<file path="config.mk">
export PLATFORM = asap7
export DESIGN_NAME = regfile_wb_arbiter
export DESIGN_NICKNAME = d
export VERILOG_FILES = /design/src/rtl/regfile_wb_arbiter.sv
export SDC_FILE = /design/constraint.sdc
export NUM_CORES = 1
export LEC_CHECK = 0
export BUFFER_PORTS_ARGS = -buffer_cell BUFx4_ASAP7_75t_R
export CAP_MARGIN = 0
export CORE_MARGIN = 1
export CORE_UTILIZATION = 47
export CORNER = TC
export CTS_BUF_LIST = BUFx16f_ASAP7_75t_R
export DETAILED_ROUTE_END_ITERATION = 10
export GPL_TIMING_DRIVEN = 0
export PLACE_DENSITY = 0.89
export SYNTH_ARGS = -nofsm -noshare
export SYNTH_HDL_FRONTEND = slang
export SYNTH_SLANG_ARGS = --single-unit
export TNS_END_PERCENT = 1
</file>
<file path="constraint.sdc">
# times in ps, capacitances in fF
create_clock -name clk -period 290 [get_ports clk]
set_input_delay 58 -clock clk [delete_from_list [all_inputs] [get_ports clk]]
set_output_delay 58 -clock clk [all_outputs]
set_load 1 [all_outputs]
</file>
<file path="src/rtl/regfile_wb_arbiter.sv">
// Write-port arbiter between the in-order WB stage and a multicycle unit,
// with per-register busy tracking for decode hazards and a starvation guard.
module regfile_wb_arbiter #(
    parameter int STARVE_LIMIT = 4,
    parameter int CNT_W        = 3
) (
    input  logic        clk,
    input  logic        rst_n,
    input  logic        wb_valid,
    input  logic [4:0]  wb_addr,
    input  logic [31:0] wb_data,
    output logic        wb_stall,
    input  logic        mc_issue,
    input  logic [4:0]  mc_issue_addr,
    input  logic        mc_valid,
    input  logic [4:0]  mc_addr,
    input  logic [31:0] mc_data,
    output logic        mc_ready,
    input  logic [4:0]  addr1,
    input  logic [4:0]  addr2,
    input  logic [4:0]  dec_rd,
    output logic        hazard,
    output logic        rf_reg_write,
    output logic [4:0]  rf_rd_addr,
    output logic [31:0] rf_rd
);

    localparam logic [CNT_W-1:0] LIMIT = CNT_W'(STARVE_LIMIT);

    logic [31:0]      busy_q, busy_d;
    logic [CNT_W-1:0] cnt_q, cnt_d;

    logic        real_wb, prio_mc;
    logic        grant_mc, grant_wb;
    logic        ready_c, stall_c, wr_c;
    logic [4:0]  wr_addr_c;
    logic [31:0] wr_data_c;
    logic        mc_xfer;
    logic        haz_c;

    assign real_wb = wb_valid && (wb_addr != 5'd0);
    assign prio_mc = (cnt_q == LIMIT);

    // MC handshake: a result moves on any cycle where mc_valid && mc_ready;
    // the MC unit holds addr/data stable until then. WB holds while wb_stall.
    always_comb begin
        grant_mc = 1'b0;
        grant_wb = 1'b0;
        ready_c  = 1'b0;
        stall_c  = 1'b0;
        if (prio_mc && mc_valid) begin
            grant_mc = 1'b1;
            ready_c  = 1'b1;
            stall_c  = wb_valid;
        end else if (real_wb) begin
            grant_wb = 1'b1;
        end else begin
            ready_c  = 1'b1;
            grant_mc = mc_valid;
        end
    end

    always_comb begin
        wr_c      = 1'b0;
        wr_addr_c = 5'd0;
        wr_data_c = 32'd0;
        if (grant_mc && (mc_addr != 5'd0)) begin
            wr_c      = 1'b1;
            wr_addr_c = mc_addr;
            wr_data_c = mc_data;
        end else if (grant_wb) begin
            wr_c      = 1'b1;
            wr_addr_c = wb_addr;
            wr_data_c = wb_data;
        end
    end

    assign mc_xfer = mc_valid && ready_c;

    always_comb begin
        cnt_d = 'd0;
        if (mc_valid && !ready_c) begin
            cnt_d = (cnt_q == LIMIT) ? cnt_q : cnt_q + CNT_W'(1);
        end
    end

    // Set is applied after clear so a same-cycle issue to the same register wins.
    always_comb begin
        busy_d = busy_q;
        if (mc_xfer) begin
            busy_d[mc_addr] = 1'b0;
        end
        if (mc_issue) begin
            busy_d[mc_issue_addr] = 1'b1;
        end
        busy_d[0] = 1'b0;
    end

    always_ff @(posedge clk or negedge rst_n) begin
        if (!rst_n) begin
            busy_q <= 32'd0;
            cnt_q  <= '0;
        end else begin
            busy_q <= busy_d;
            cnt_q  <= cnt_d;
        end
    end

    assign haz_c = ((addr1  != 5'd0) && busy_q[addr1])
                 | ((addr2  != 5'd0) && busy_q[addr2])
                 | ((dec_rd != 5'd0) && busy_q[dec_rd]);

    // All outputs are held low for as long as reset is asserted.
    assign rf_reg_write = rst_n & wr_c;
    assign rf_rd_addr   = rst_n ? wr_addr_c : 5'd0;
    assign rf_rd        = rst_n ? wr_data_c : 32'd0;
    assign mc_ready     = rst_n & ready_c;
    assign wb_stall     = rst_n & stall_c;
    assign hazard       = rst_n & haz_c;

endmodule

</file>
==> results.json, run 1 <==
{
  "outcome": "finished with violations",
  "violations": "negative setup slack",
  "postRouteAntennaNets": 0,
  "hold_viol": 0,
  "post-route-util": 0.702,
  "place_congestion": 0.606,
  "syn_area_um2": 50.2,
  "vias_per_cell": 7.54,
  "insertion_delay_ps": 41,
  "max_slew_margin": 0.668,
  "drv_cap": 0,
  "areaGrowthSynthToFinish_pct": 43.3,
  "grt_pass1_vias": 4934,
  "slowest_stage": "DFFASRHQNx1",
  "routed_wl_mm": 1.55,
  "cp-start-kind": "flip-flop",
  "drt-initial-drc-count": 129,
  "grt_max_degree": 40,
  "die_height_um": 12.3,
  "track_usage": 0.121,
  "io_pins": 140,
  "grt_overflow": 0,
  "via_count": 5208,
  "wl_per_cell_um": 2.25,
  "finClkSkew_ps": 2.87,
  "cts.sinks": 34,
  "cts_tree": "built",
  "crit_path_max_incr_delay_ps": 76,
  "drv_slew": 0,
  "die_x_um": 12.3,
  "placed_area_um2": 67.4,
  "tns_ps": -2377,
  "first_pass_iters": 4,
  "setup_ws_ps": -71.6,
  "drc_errors": 0,
  "diodes": 0,
  "critPathKind": "reg -> out",
  "synth-seq-cells": 34,
  "min_period_ps": 362,
  "grt_setup_unrepaired": "yes",
  "yosysWarnings": 1,
  "cp.required_ps": 232,
  "max_slew.worst_pin.slew_ps": 106,
  "crit_chain": "NAND2x1 > OA211x2 > AO21x1 > OA211x2 > OR4x1 > OA31x2 > BUFx6f",
  "htreeDepth": 2,
  "hold_ws_ps": 30.7,
  "die-area_um2": 152,
  "rows": 37,
  "power_density_mw_per_mm2": 8880,
  "cts.clk_slew.worst_paths_ps": 11,
  "core_um2": 102,
  "setup_violations": 40,
  "final_area_um2": 72.0,
  "placed_cells": 671,
  "crit_arrival_ps": 304,
  "grt_pass1_wl_mm": 2.38,
  "cts_inserted_buffers": 5,
  "period_share": 1.25,
  "initial_core_util": 0.490,
  "cp_max_fo": 4,
  "layoutNonFillerInstCount": 691,
  "peakVddDrop_mv": 3.80,
  "synth.distinct_cells": 35,
  "synth_seq_area_share": 0.257,
  "cts.path.max_buffers": 2,
  "nets": 715,
  "path_common_cell": "OA211x2",
  "max_freq_mhz": 2770,
  "place_hpwl_mm": 1.24,
  "worstSetupEndpointType": "primary output",
  "cts-root-buf": "BUFx16f",
  "final_layout_size_suffix_gt1_frac": 0.468,
  "port-buffer-count": 133,
  "synth_cells": 431,
  "syn_area_per_cell_um2": 0.117,
  "hold_path_class": "in -> async",
  "p_leak_nw": 64.7,
  "rrSetupSlack_ps": 19
}
-- cell usage in the layout (no fill, tap or decap), types with 3 or more instances in the layout --
cell type / Yosys / layout
AO21x1: 44 / 44
AND4x2: 4 / 4
OR3x1: 21 / 21
TIEHIx1: 1 / 34
BUFx3: 8 / 14
DFFASRHQNx1: 34 / 34
OA21x2: 15 / 15
BUFx2: 16 / 14
BUFx4: 0 / 104
OR4x1: 4 / 4
NAND2x1: 44 / 44
OAI21x1: 33 / 33
AND3x1: 18 / 18
OA211x2: 29 / 29
INVx2: 1 / 3
AO32x1: 37 / 37
BUFx6f: 7 / 42
AND4x1: 6 / 6
INVx1: 42 / 43
BUFx16f: 0 / 5
NOR2x1: 4 / 4
AND2x2: 46 / 45
-- state kept, by name (all words and copies together) (netlist names) --
signal,cells
busy_q,31
cnt_q,3
-- final timing paths --
kind                                  startpoint         end  cells after the start
worst max register to register          cnt_q[2]   busy_q[1]                      7
max in group asynchronous                  rst_n  busy_q[20]                      1
worst min register to register        busy_q[28]  busy_q[28]                      2
min in group clk                mc_issue_addr[4]   busy_q[2]                      3
worst max-delay path                  busy_q[23]      hazard                      7
worst min-delay path                       rst_n  busy_q[14]                      1
-- through the flow --
stage,setup slack (ps),total power [mW]
CTS,-67.9,0.630
finish,-71.6,0.639
global route,-76.6,0.657
floorplan,-21.6,0.361
global placement,-72.1,0.437
detailed placement,-75.6,0.442
-- where the power goes --
group / switching, mW / internal [mW]
Combinational: 0.112 / 0.153
Clock: 0.0585 / 0.121
Sequential: 0.0338 / 0.161
Total: 0.204 / 0.435
-- worst max-delay path, delay by kind of cell, from the launching register on --
| family | cells | cell delay [ps] |
|---|---|---|
| AOI/OAI and AO/OA | 4 | 116 |
| DFF | 1 | 76 |
| buffers and inverters | 1 | 18 |
| and+or+nand+nor | 2 | 52 |
-- timing repair --
| item | CTS | global route |
|---|---|---|
| endpoints found under the hold margin | 0 | 0 |
| hold buffers | 0 | 0 |
| gates resized for setup | 40 | 37 |
| setup buffers | 7 | 1 |
| pin swaps | 19 | 24 |
| setup endpoints to repair | 40 | 40 |
| gates cloned | 1 | 3 |
-- layer usage --
layer | global-route usage | routed length [um] | share of wire
M4 | 0.0450 | 205 | 0.13
M3 | 0.250 | 777 | 0.50
M7 | 0 | 0 | 0
M5 | 0.0560 | 112 | 0.072
M2 | 0.241 | 457 | 0.29
M6 | 0 | 0 | 0
-- cells by family (layout without fill, tap and decap cells) --
logic type                Yosys count  count (layout)  share of synthesized area
AOI/OAI and AO/OA                 164             164                      0.358
xor gates and xnor gates            1               1                    0.00319
buffers and inverters              75             227                     0.0966
DFF                                34              34                      0.257
other                               1              34                   0.000871
and+or+nand+nor                   156             157                      0.285
-- layout make-up --
cell class | instances | area [um2]
clock buffers | 5 | 1.60
clock inverters | 3 | 0.160
tie cells | 34 | 1.49
flip-flops and latches | 34 | 12.9
multi-input cells | 322 | 32.6
inverters | 44 | 1.97
repair buffers | 144 | 16.0
well taps | 74 | 2.16
plain buffers | 31 | 3.12
fillers | 498 | 30.5
-- cell usage after synthesis --
master       count  area share
OA31x2           2      0.0087
AO33x2           1      0.0029
AND5x1           1      0.0023
INVx2            1      0.0012
AND4x1           6       0.012
BUFx3            8       0.014
OR4x1            4      0.0081
OR5x1            1      0.0023
AND3x1          18       0.031
AND3x4           1      0.0041
TIEHIx1          1     0.00087
OR2x2            2      0.0035
AND2x2          46       0.080
AOI22x1          1      0.0029
INVx1           42       0.037
BUFx2           16       0.023
AND2x4           1      0.0029
OAI21x1         33       0.077
AO221x1          1      0.0029
OA211x2         29       0.067
NAND3x1          1      0.0032
AOI211x1         1      0.0035
NOR2x1           4      0.0070
BUFx6f           7       0.020
OR3x1           21       0.037
OA21x2          15       0.030
AO21x1          44       0.077
DFFASRHQNx1     34        0.26
AND4x2           4      0.0093
XOR2x2           1      0.0032
NAND2x2          1      0.0029
INVx3            1      0.0015
NAND2x1         44       0.077
OR5x2            1      0.0026
AO32x1          37       0.086
Note: power is estimated with default switching activity, not from simulation.
==> inputs of run 2 (changes only) <==
--- a/config.mk
+++ b/config.mk
@@ -5,15 +5,16 @@
 export SDC_FILE = /design/constraint.sdc
 export NUM_CORES = 1
 export LEC_CHECK = 0
+export ABC_AREA = 1
 export BUFFER_PORTS_ARGS = -buffer_cell BUFx4_ASAP7_75t_R
 export CAP_MARGIN = 0
 export CORE_MARGIN = 1
-export CORE_UTILIZATION = 47
+export CORE_UTILIZATION = 54
 export CORNER = TC
 export CTS_BUF_LIST = BUFx16f_ASAP7_75t_R
 export DETAILED_ROUTE_END_ITERATION = 10
 export GPL_TIMING_DRIVEN = 0
-export PLACE_DENSITY = 0.89
+export PLACE_DENSITY = 0.93
 export SYNTH_ARGS = -nofsm -noshare
 export SYNTH_HDL_FRONTEND = slang
 export SYNTH_SLANG_ARGS = --single-unit
==> constraint.sdc (replaced) <==
# times in ps, capacitances in fF
create_clock -name clk -period 390 [get_ports clk]
set_input_delay 78 -clock clk [delete_from_list [all_inputs] [get_ports clk]]
set_output_delay 78 -clock clk [all_outputs]
set_load 1 [all_outputs]
==> results.json, run 2 <==
{
  "yosysTopAreaCell": "DFFASRHQNx1",
  "pwr-share-seq": 0.286,
  "syn_area_per_cell_um2": 0.110,
  "nets": 824,
  "power_density_mw_per_mm2": 5940,
  "clock_power_share": 0.274,
  "max_slew.worst_pin.slew_ps": 111,
  "place_hpwl_mm": 1.34,
  "p_int_mw": 0.304,
  "cts_inserted_buffers": 5,
  "async_flop_share": 1.00,
  "drv_slew": 0,
  "hold_viol": 0,
  "postRouteAntennaNets": 0,
  "final_area_um2": 82.0,
  "die_height_um": 12.5,
  "hold_ws_ps": 53.9,
  "initial_core_util": 0.556,
  "max_slew_margin": 0.654,
  "synth_most_common_cell": "NAND2x1",
  "p_switching_mw": 0.183,
  "grt_max_degree": 41,
  "top_regs": "busy_q (31), cnt_q (3)",
  "rows": 38,
  "synth_ff_type": "DFFASRHQNx1",
  "max_freq_mhz": 2440,
  "routed_wl_mm": 1.72,
  "cp.required_ps": 312,
  "drc_errors": 0,
  "drt-initial-drc-count": 59,
  "tns_ps": -528,
  "die-area_um2": 156,
  "cp-start-kind": "input port",
  "period_share": 1.05,
  "track_usage": 0.140,
  "cts-root-buf": "BUFx16f",
  "placed_area_um2": 76.6,
  "cts.path.max_buffers": 2,
  "final_cell_mix": "NAND2x1, BUFx4, AOI21x1",
  "synth_cells": 542,
  "regMostFlops": "busy_q",
  "crit_arrival_ps": 332,
  "insertion_delay_ps": 40,
  "cts.sinks": 34,
  "cts.clk_slew.worst_paths_ps": 10,
  "htreeDepth": 2,
  "hold_path_class": "in -> async",
  "worstSetupEndpointType": "primary output",
  "cp_max_fo": 8,
  "min_period_ps": 410,
  "synth-seq-cells": 34,
  "p_leak_nw": 68.4,
  "p_sw_frac": 0.376,
  "drv_cap": 0,
  "setup_ws_ps": -19.6,
  "grt_overflow": 0,
  "core_um2": 107,
  "combPwrFrac": 0.440,
  "synth_seq_area_share": 0.217,
  "preCtsSetupSlack_ps": -36.4,
  "critPathKind": "in -> out",
  "place_congestion": 0.613,
  "grt_pass1_vias": 5414,
  "diodes": 0,
  "syn_area_um2": 59.4,
  "grt_setup_unrepaired": "yes",
  "yosysWarnings": 1,
  "grt_pass1_wl_mm": 2.74,
  "finClkSkew_ps": 2.25,
  "largest_reg_flops": 31,
  "synth_top_area_share": 0.217,
  "outcome": "finished with violations",
  "setup_violations": 34,
  "first_pass_iters": 4,
  "layout_commonest_cell": "NAND2x1",
  "port-buffer-count": 132,
  "ys_top_cells_by_area": "DFFASRHQNx1, NAND2x1, AOI21x1",
  "placed_cells": 783,
  "cts_tree": "built",
  "io_pins": 140,
  "die_x_um": 12.5,
  "synth.distinct_cells": 27,
  "wl_per_cell_um": 2.14,
  "via_count": 5531,
  "synth_commonest_cells": "NAND2x1, AOI21x1, INVx1",
  "vias_per_cell": 6.90,
  "final_layout_size_suffix_gt1_frac": 0.331,
  "areaGrowthSynthToFinish_pct": 37.9,
  "layoutNonFillerInstCount": 802,
  "violations": "negative setup slack",
  "peakVddDrop_mv": 3.44
}
## run 2: critical path, cell delays in order
cell	delay, ps
BUFx4	24
OR5x2	62
NAND2x2	24
NAND2x2	16
AOI21x1	19
BUFx6f	31
BUFx12f	25
NAND2x2	10
AOI21x1	14
BUFx4f	22
## run 2: per-stage QoR
stage          total power, mW   util
2_1_floorplan            0.277      -
3_5_place_dp             0.340  0.716
3_3_place_gp             0.336  0.716
4_1_cts                  0.484  0.765
6_report                 0.487  0.766
5_1_grt                  0.501  0.766
## run 2: cells by family (layout without fill, tap and decap cells)
group	Yosys count	after routing	synth area share
AO/OA/AOI/OAI	183	183	0.349
XOR/XNOR	1	1	0.00270
buffers and inverters	98	249	0.0920
flip-flops	34	34	0.217
other	1	34	0.000736
AND/OR/NAND/NOR	225	225	0.339
## run 2: power groups by stage
stage | registers, mW | clock network [mW] | logic [mW]
after CTS | 0.139 | 0.133 | 0.211
final | 0.139 | 0.133 | 0.214
after floorplan | 0.137 | 0 | 0.140
after detailed placement | 0.140 | 0 | 0.200
after global placement | 0.140 | 0 | 0.196
after global routing | 0.140 | 0.137 | 0.223
## run 2: final cells by class
cell class | instances | area [um2]
Tap cell | 76 | 2.22
Sequential cell | 34 | 12.9
Clock buffer | 5 | 1.60
Inverter | 67 | 3.02
Fill cell | 420 | 25.0
Clock inverter | 3 | 0.160
Timing Repair Buffer | 143 | 15.6
Multi-Input combinational cell | 409 | 41.8
Tie cell | 34 | 1.49
Buffer | 31 | 3.16
## run 2: path summary, 6_finish.rpt
kind	start	end	slack, ps	cells past startpoint
max	wb_addr[2]	rf_rd[5]	-20	10
min	rst_n	busy_q[10]	54	1
max reg2reg	cnt_q[0]	busy_q[14]	112	9
min reg2reg	busy_q[23]	busy_q[23]	57	1
max in group asynchronous	rst_n	busy_q[18]	305	1
min in group clk	busy_q[23]	busy_q[23]	57	1
## run 2: timing repair
item                                    in CTS  in global routing
pin swaps                                    4                  2
endpoints found under the setup margin      39                 37
hold buffers                                 0                  0
gates cloned                                 3                  0
resized for setup                           73                  7
setup buffers                                8                  0
## run 2: metal layers
| layer | GRT usage | routed length [um] | share of wire | up-vias |
|---|---|---|---|---|
| M2 | 0.268 | 513 | 0.30 | 2888 |
| M1 | - | - | - | 2102 |
| M3 | 0.300 | 874 | 0.51 | 501 |
| M4 | 0.0882 | 303 | 0.18 | 36 |
| M6 | 0 | 1 | 0.00058 | 0 |
| M5 | 0.0227 | 27 | 0.016 | 4 |
| M7 | 0 | 0 | 0 | - |
==> inputs of run 3 (changes only) <==
--- a/config.mk
+++ b/config.mk
@@ -9,12 +9,12 @@
 export BUFFER_PORTS_ARGS = -buffer_cell BUFx4_ASAP7_75t_R
 export CAP_MARGIN = 0
 export CORE_MARGIN = 1
-export CORE_UTILIZATION = 54
+export CORE_UTILIZATION = 50
 export CORNER = TC
 export CTS_BUF_LIST = BUFx16f_ASAP7_75t_R
 export DETAILED_ROUTE_END_ITERATION = 10
 export GPL_TIMING_DRIVEN = 0
-export PLACE_DENSITY = 0.93
+export PLACE_DENSITY = 0.88
 export SYNTH_ARGS = -nofsm -noshare
 export SYNTH_HDL_FRONTEND = slang
 export SYNTH_SLANG_ARGS = --single-unit
==> results.json, run 3 (synthesis gave the netlist of run 2 again) <==
{
  "hold_path_class": "in -> async",
  "die-area_um2": 166,
  "p_switching_mw": 0.182,
  "nFillCells": 562,
  "postRouteAntennaNets": 0,
  "track_usage": 0.121,
  "p_sw_frac": 0.374,
  "wl_per_cell_um": 1.98,
  "via_count": 5289,
  "final_layout_size_suffix_gt1_frac": 0.331,
  "outcome": "finished with violations",
  "grt_setup_unrepaired": "yes",
  "power_density_mw_per_mm2": 5910,
  "port-buffer-count": 132,
  "core_um2": 117,
  "nets": 825,
  "setup_violations": 36,
  "hold_ws_ps": 53.0,
  "crit_arrival_ps": 322,
  "areaGrowthSynthToFinish_pct": 38.2,
  "finClkSkew_ps": 1.80,
  "die_height_um": 12.9,
  "cts-root-buf": "BUFx16f",
  "cts_tree": "built",
  "first_pass_iters": 3,
  "violations": "negative setup slack",
  "m2Wirelength_um": 519,
  "cp_max_fo": 8,
  "largest_reg_flops": 31,
  "wl_m4_um": 260,
  "p_total_mw": 0.485,
  "grt_max_degree": 41,
  "p_leak_nw": 68.6,
  "place_hpwl_mm": 1.34,
  "final_cell_mix": "NAND2x1, BUFx4, AOI21x1",
  "regMostFlops": "busy_q",
  "vias_per_cell": 6.56,
  "drv_cap": 0,
  "insertion_delay_ps": 40,
  "multi_input_comb_area_um2": 41.8,
  "cts.path.max_buffers": 2,
  "io_pins": 140,
  "drc_errors": 0,
  "clock_power_share": 0.275,
  "max_slew.worst_pin.slew_ps": 103,
  "setup_ws_ps": -10.1,
  "worstSetupEndpointType": "primary output",
  "peakVddDrop_mv": 2.94,
  "cts_inserted_buffers": 5,
  "p_int_mw": 0.304,
  "worstRegToRegCells": 9,
  "period_share": 1.03,
  "max_freq_mhz": 2500,
  "drt-initial-drc-count": 74,
  "cts.sinks": 34,
  "htreeDepth": 2,
  "critPathKind": "in -> out",
  "rows": 40,
  "diodes": 0,
  "cts.clk_slew.worst_paths_ps": 10,
  "pwr-share-seq": 0.287,
  "grt_pass1_vias": 5282,
  "die_x_um": 12.9,
  "cp-start-kind": "input port",
  "cp.required_ps": 312,
  "routed_wl_mm": 1.59,
  "route.m3.wl_um": 792,
  "layout_commonest_cell": "NAND2x1",
  "grt_overflow": 0,
  "grt_pass1_wl_mm": 2.59,
  "drv_slew": 0,
  "initial_core_util": 0.507,
  "regArea_um2": 12.9,
  "top_regs": "busy_q (31), cnt_q (3)",
  "combPwrFrac": 0.439,
  "max_slew_margin": 0.678,
  "cts_hold_buf": 0,
  "min_period_ps": 400,
  "hold_viol": 0,
  "place_congestion": 0.583
}
## run 3: changes by cell type in the layout (fill, tap and decap cells not counted), sizes merged
cell / delta
BUF: +1
INV: -1
## run 3: timing repair
| action | 4_1_cts | 5_1_grt |
|---|---|---|
| pin swaps | 4 | 0 |
| gates resized for setup | 73 | 10 |
| gates cloned | 3 | 0 |
| endpoints found under the setup margin | 39 | 37 |
| setup buffers | 9 | 0 |
## run 3: power groups by stage
stage               Sequential (mW)  Clock, mW  Combinational, mW
global placement              0.140          0              0.197
global route                  0.140      0.137              0.223
detailed placement            0.141          0              0.200
CTS                           0.139      0.133              0.211
floorplan                     0.137          0              0.140
finish                        0.139      0.133              0.213
## run 3: worst max-delay path: stages
cell and delay [ps]:
BUFx4 23, OR5x2 62, NAND2x2 23, NAND2x2 15, AOI21x1 16, BUFx6f 30, BUFx12f 26, NAND2x2 9
AOI21x1 13, BUFx4f 21
## run 3: path summary, 6_finish.rpt
check / slack (ps) / endpoint / start
setup / recovery: -10 / rf_rd[4] / wb_addr[2]
hold / removal: 53 / busy_q[31] / rst_n
setup reg to reg: 106 / busy_q[13] / cnt_q[0]
hold reg to reg: 57 / busy_q[3] / busy_q[3]
max in group asynchronous: 306 / busy_q[21] / rst_n
min in group clk: 57 / busy_q[3] / busy_q[3]
## run 3: routing by layer
layer,part of all wire,track usage,up-vias
M7,0,0,-
M4,0.16,0.0810,21
M3,0.50,0.252,378
M2,0.33,0.239,2787
M6,0,0,0
M1,-,-,2103
M5,0.013,0.0181,0
## run 3: cell type report
cell class,instances,share of cell area
Multi-Input combinational cell,409,0.508
Sequential cell,34,0.157
Buffer,31,0.0389
Clock buffer,5,0.0195
Tap cell,80,0.0284
Tie cell,34,0.0181
Clock inverter,2,0.00142
Inverter,67,0.0369
Timing Repair Buffer,144,0.191
## run 3: through the flow
stage / util / worst slack, ps / instances / setup TNS (ps) / cell area, um2
after floorplan: - / 31.0 / 575 / 0 / 60.9
after global placement: 0.654 / -35.2 / 787 / -1028 / 76.7
after detailed placement: 0.654 / -37.1 / 787 / -1114 / 76.7
after CTS: 0.698 / -9.02 / 806 / -244 / 81.9
after global routing: 0.701 / -21.3 / 806 / -654 / 82.2
final: 0.701 / -10.1 / 806 / -270 / 82.2
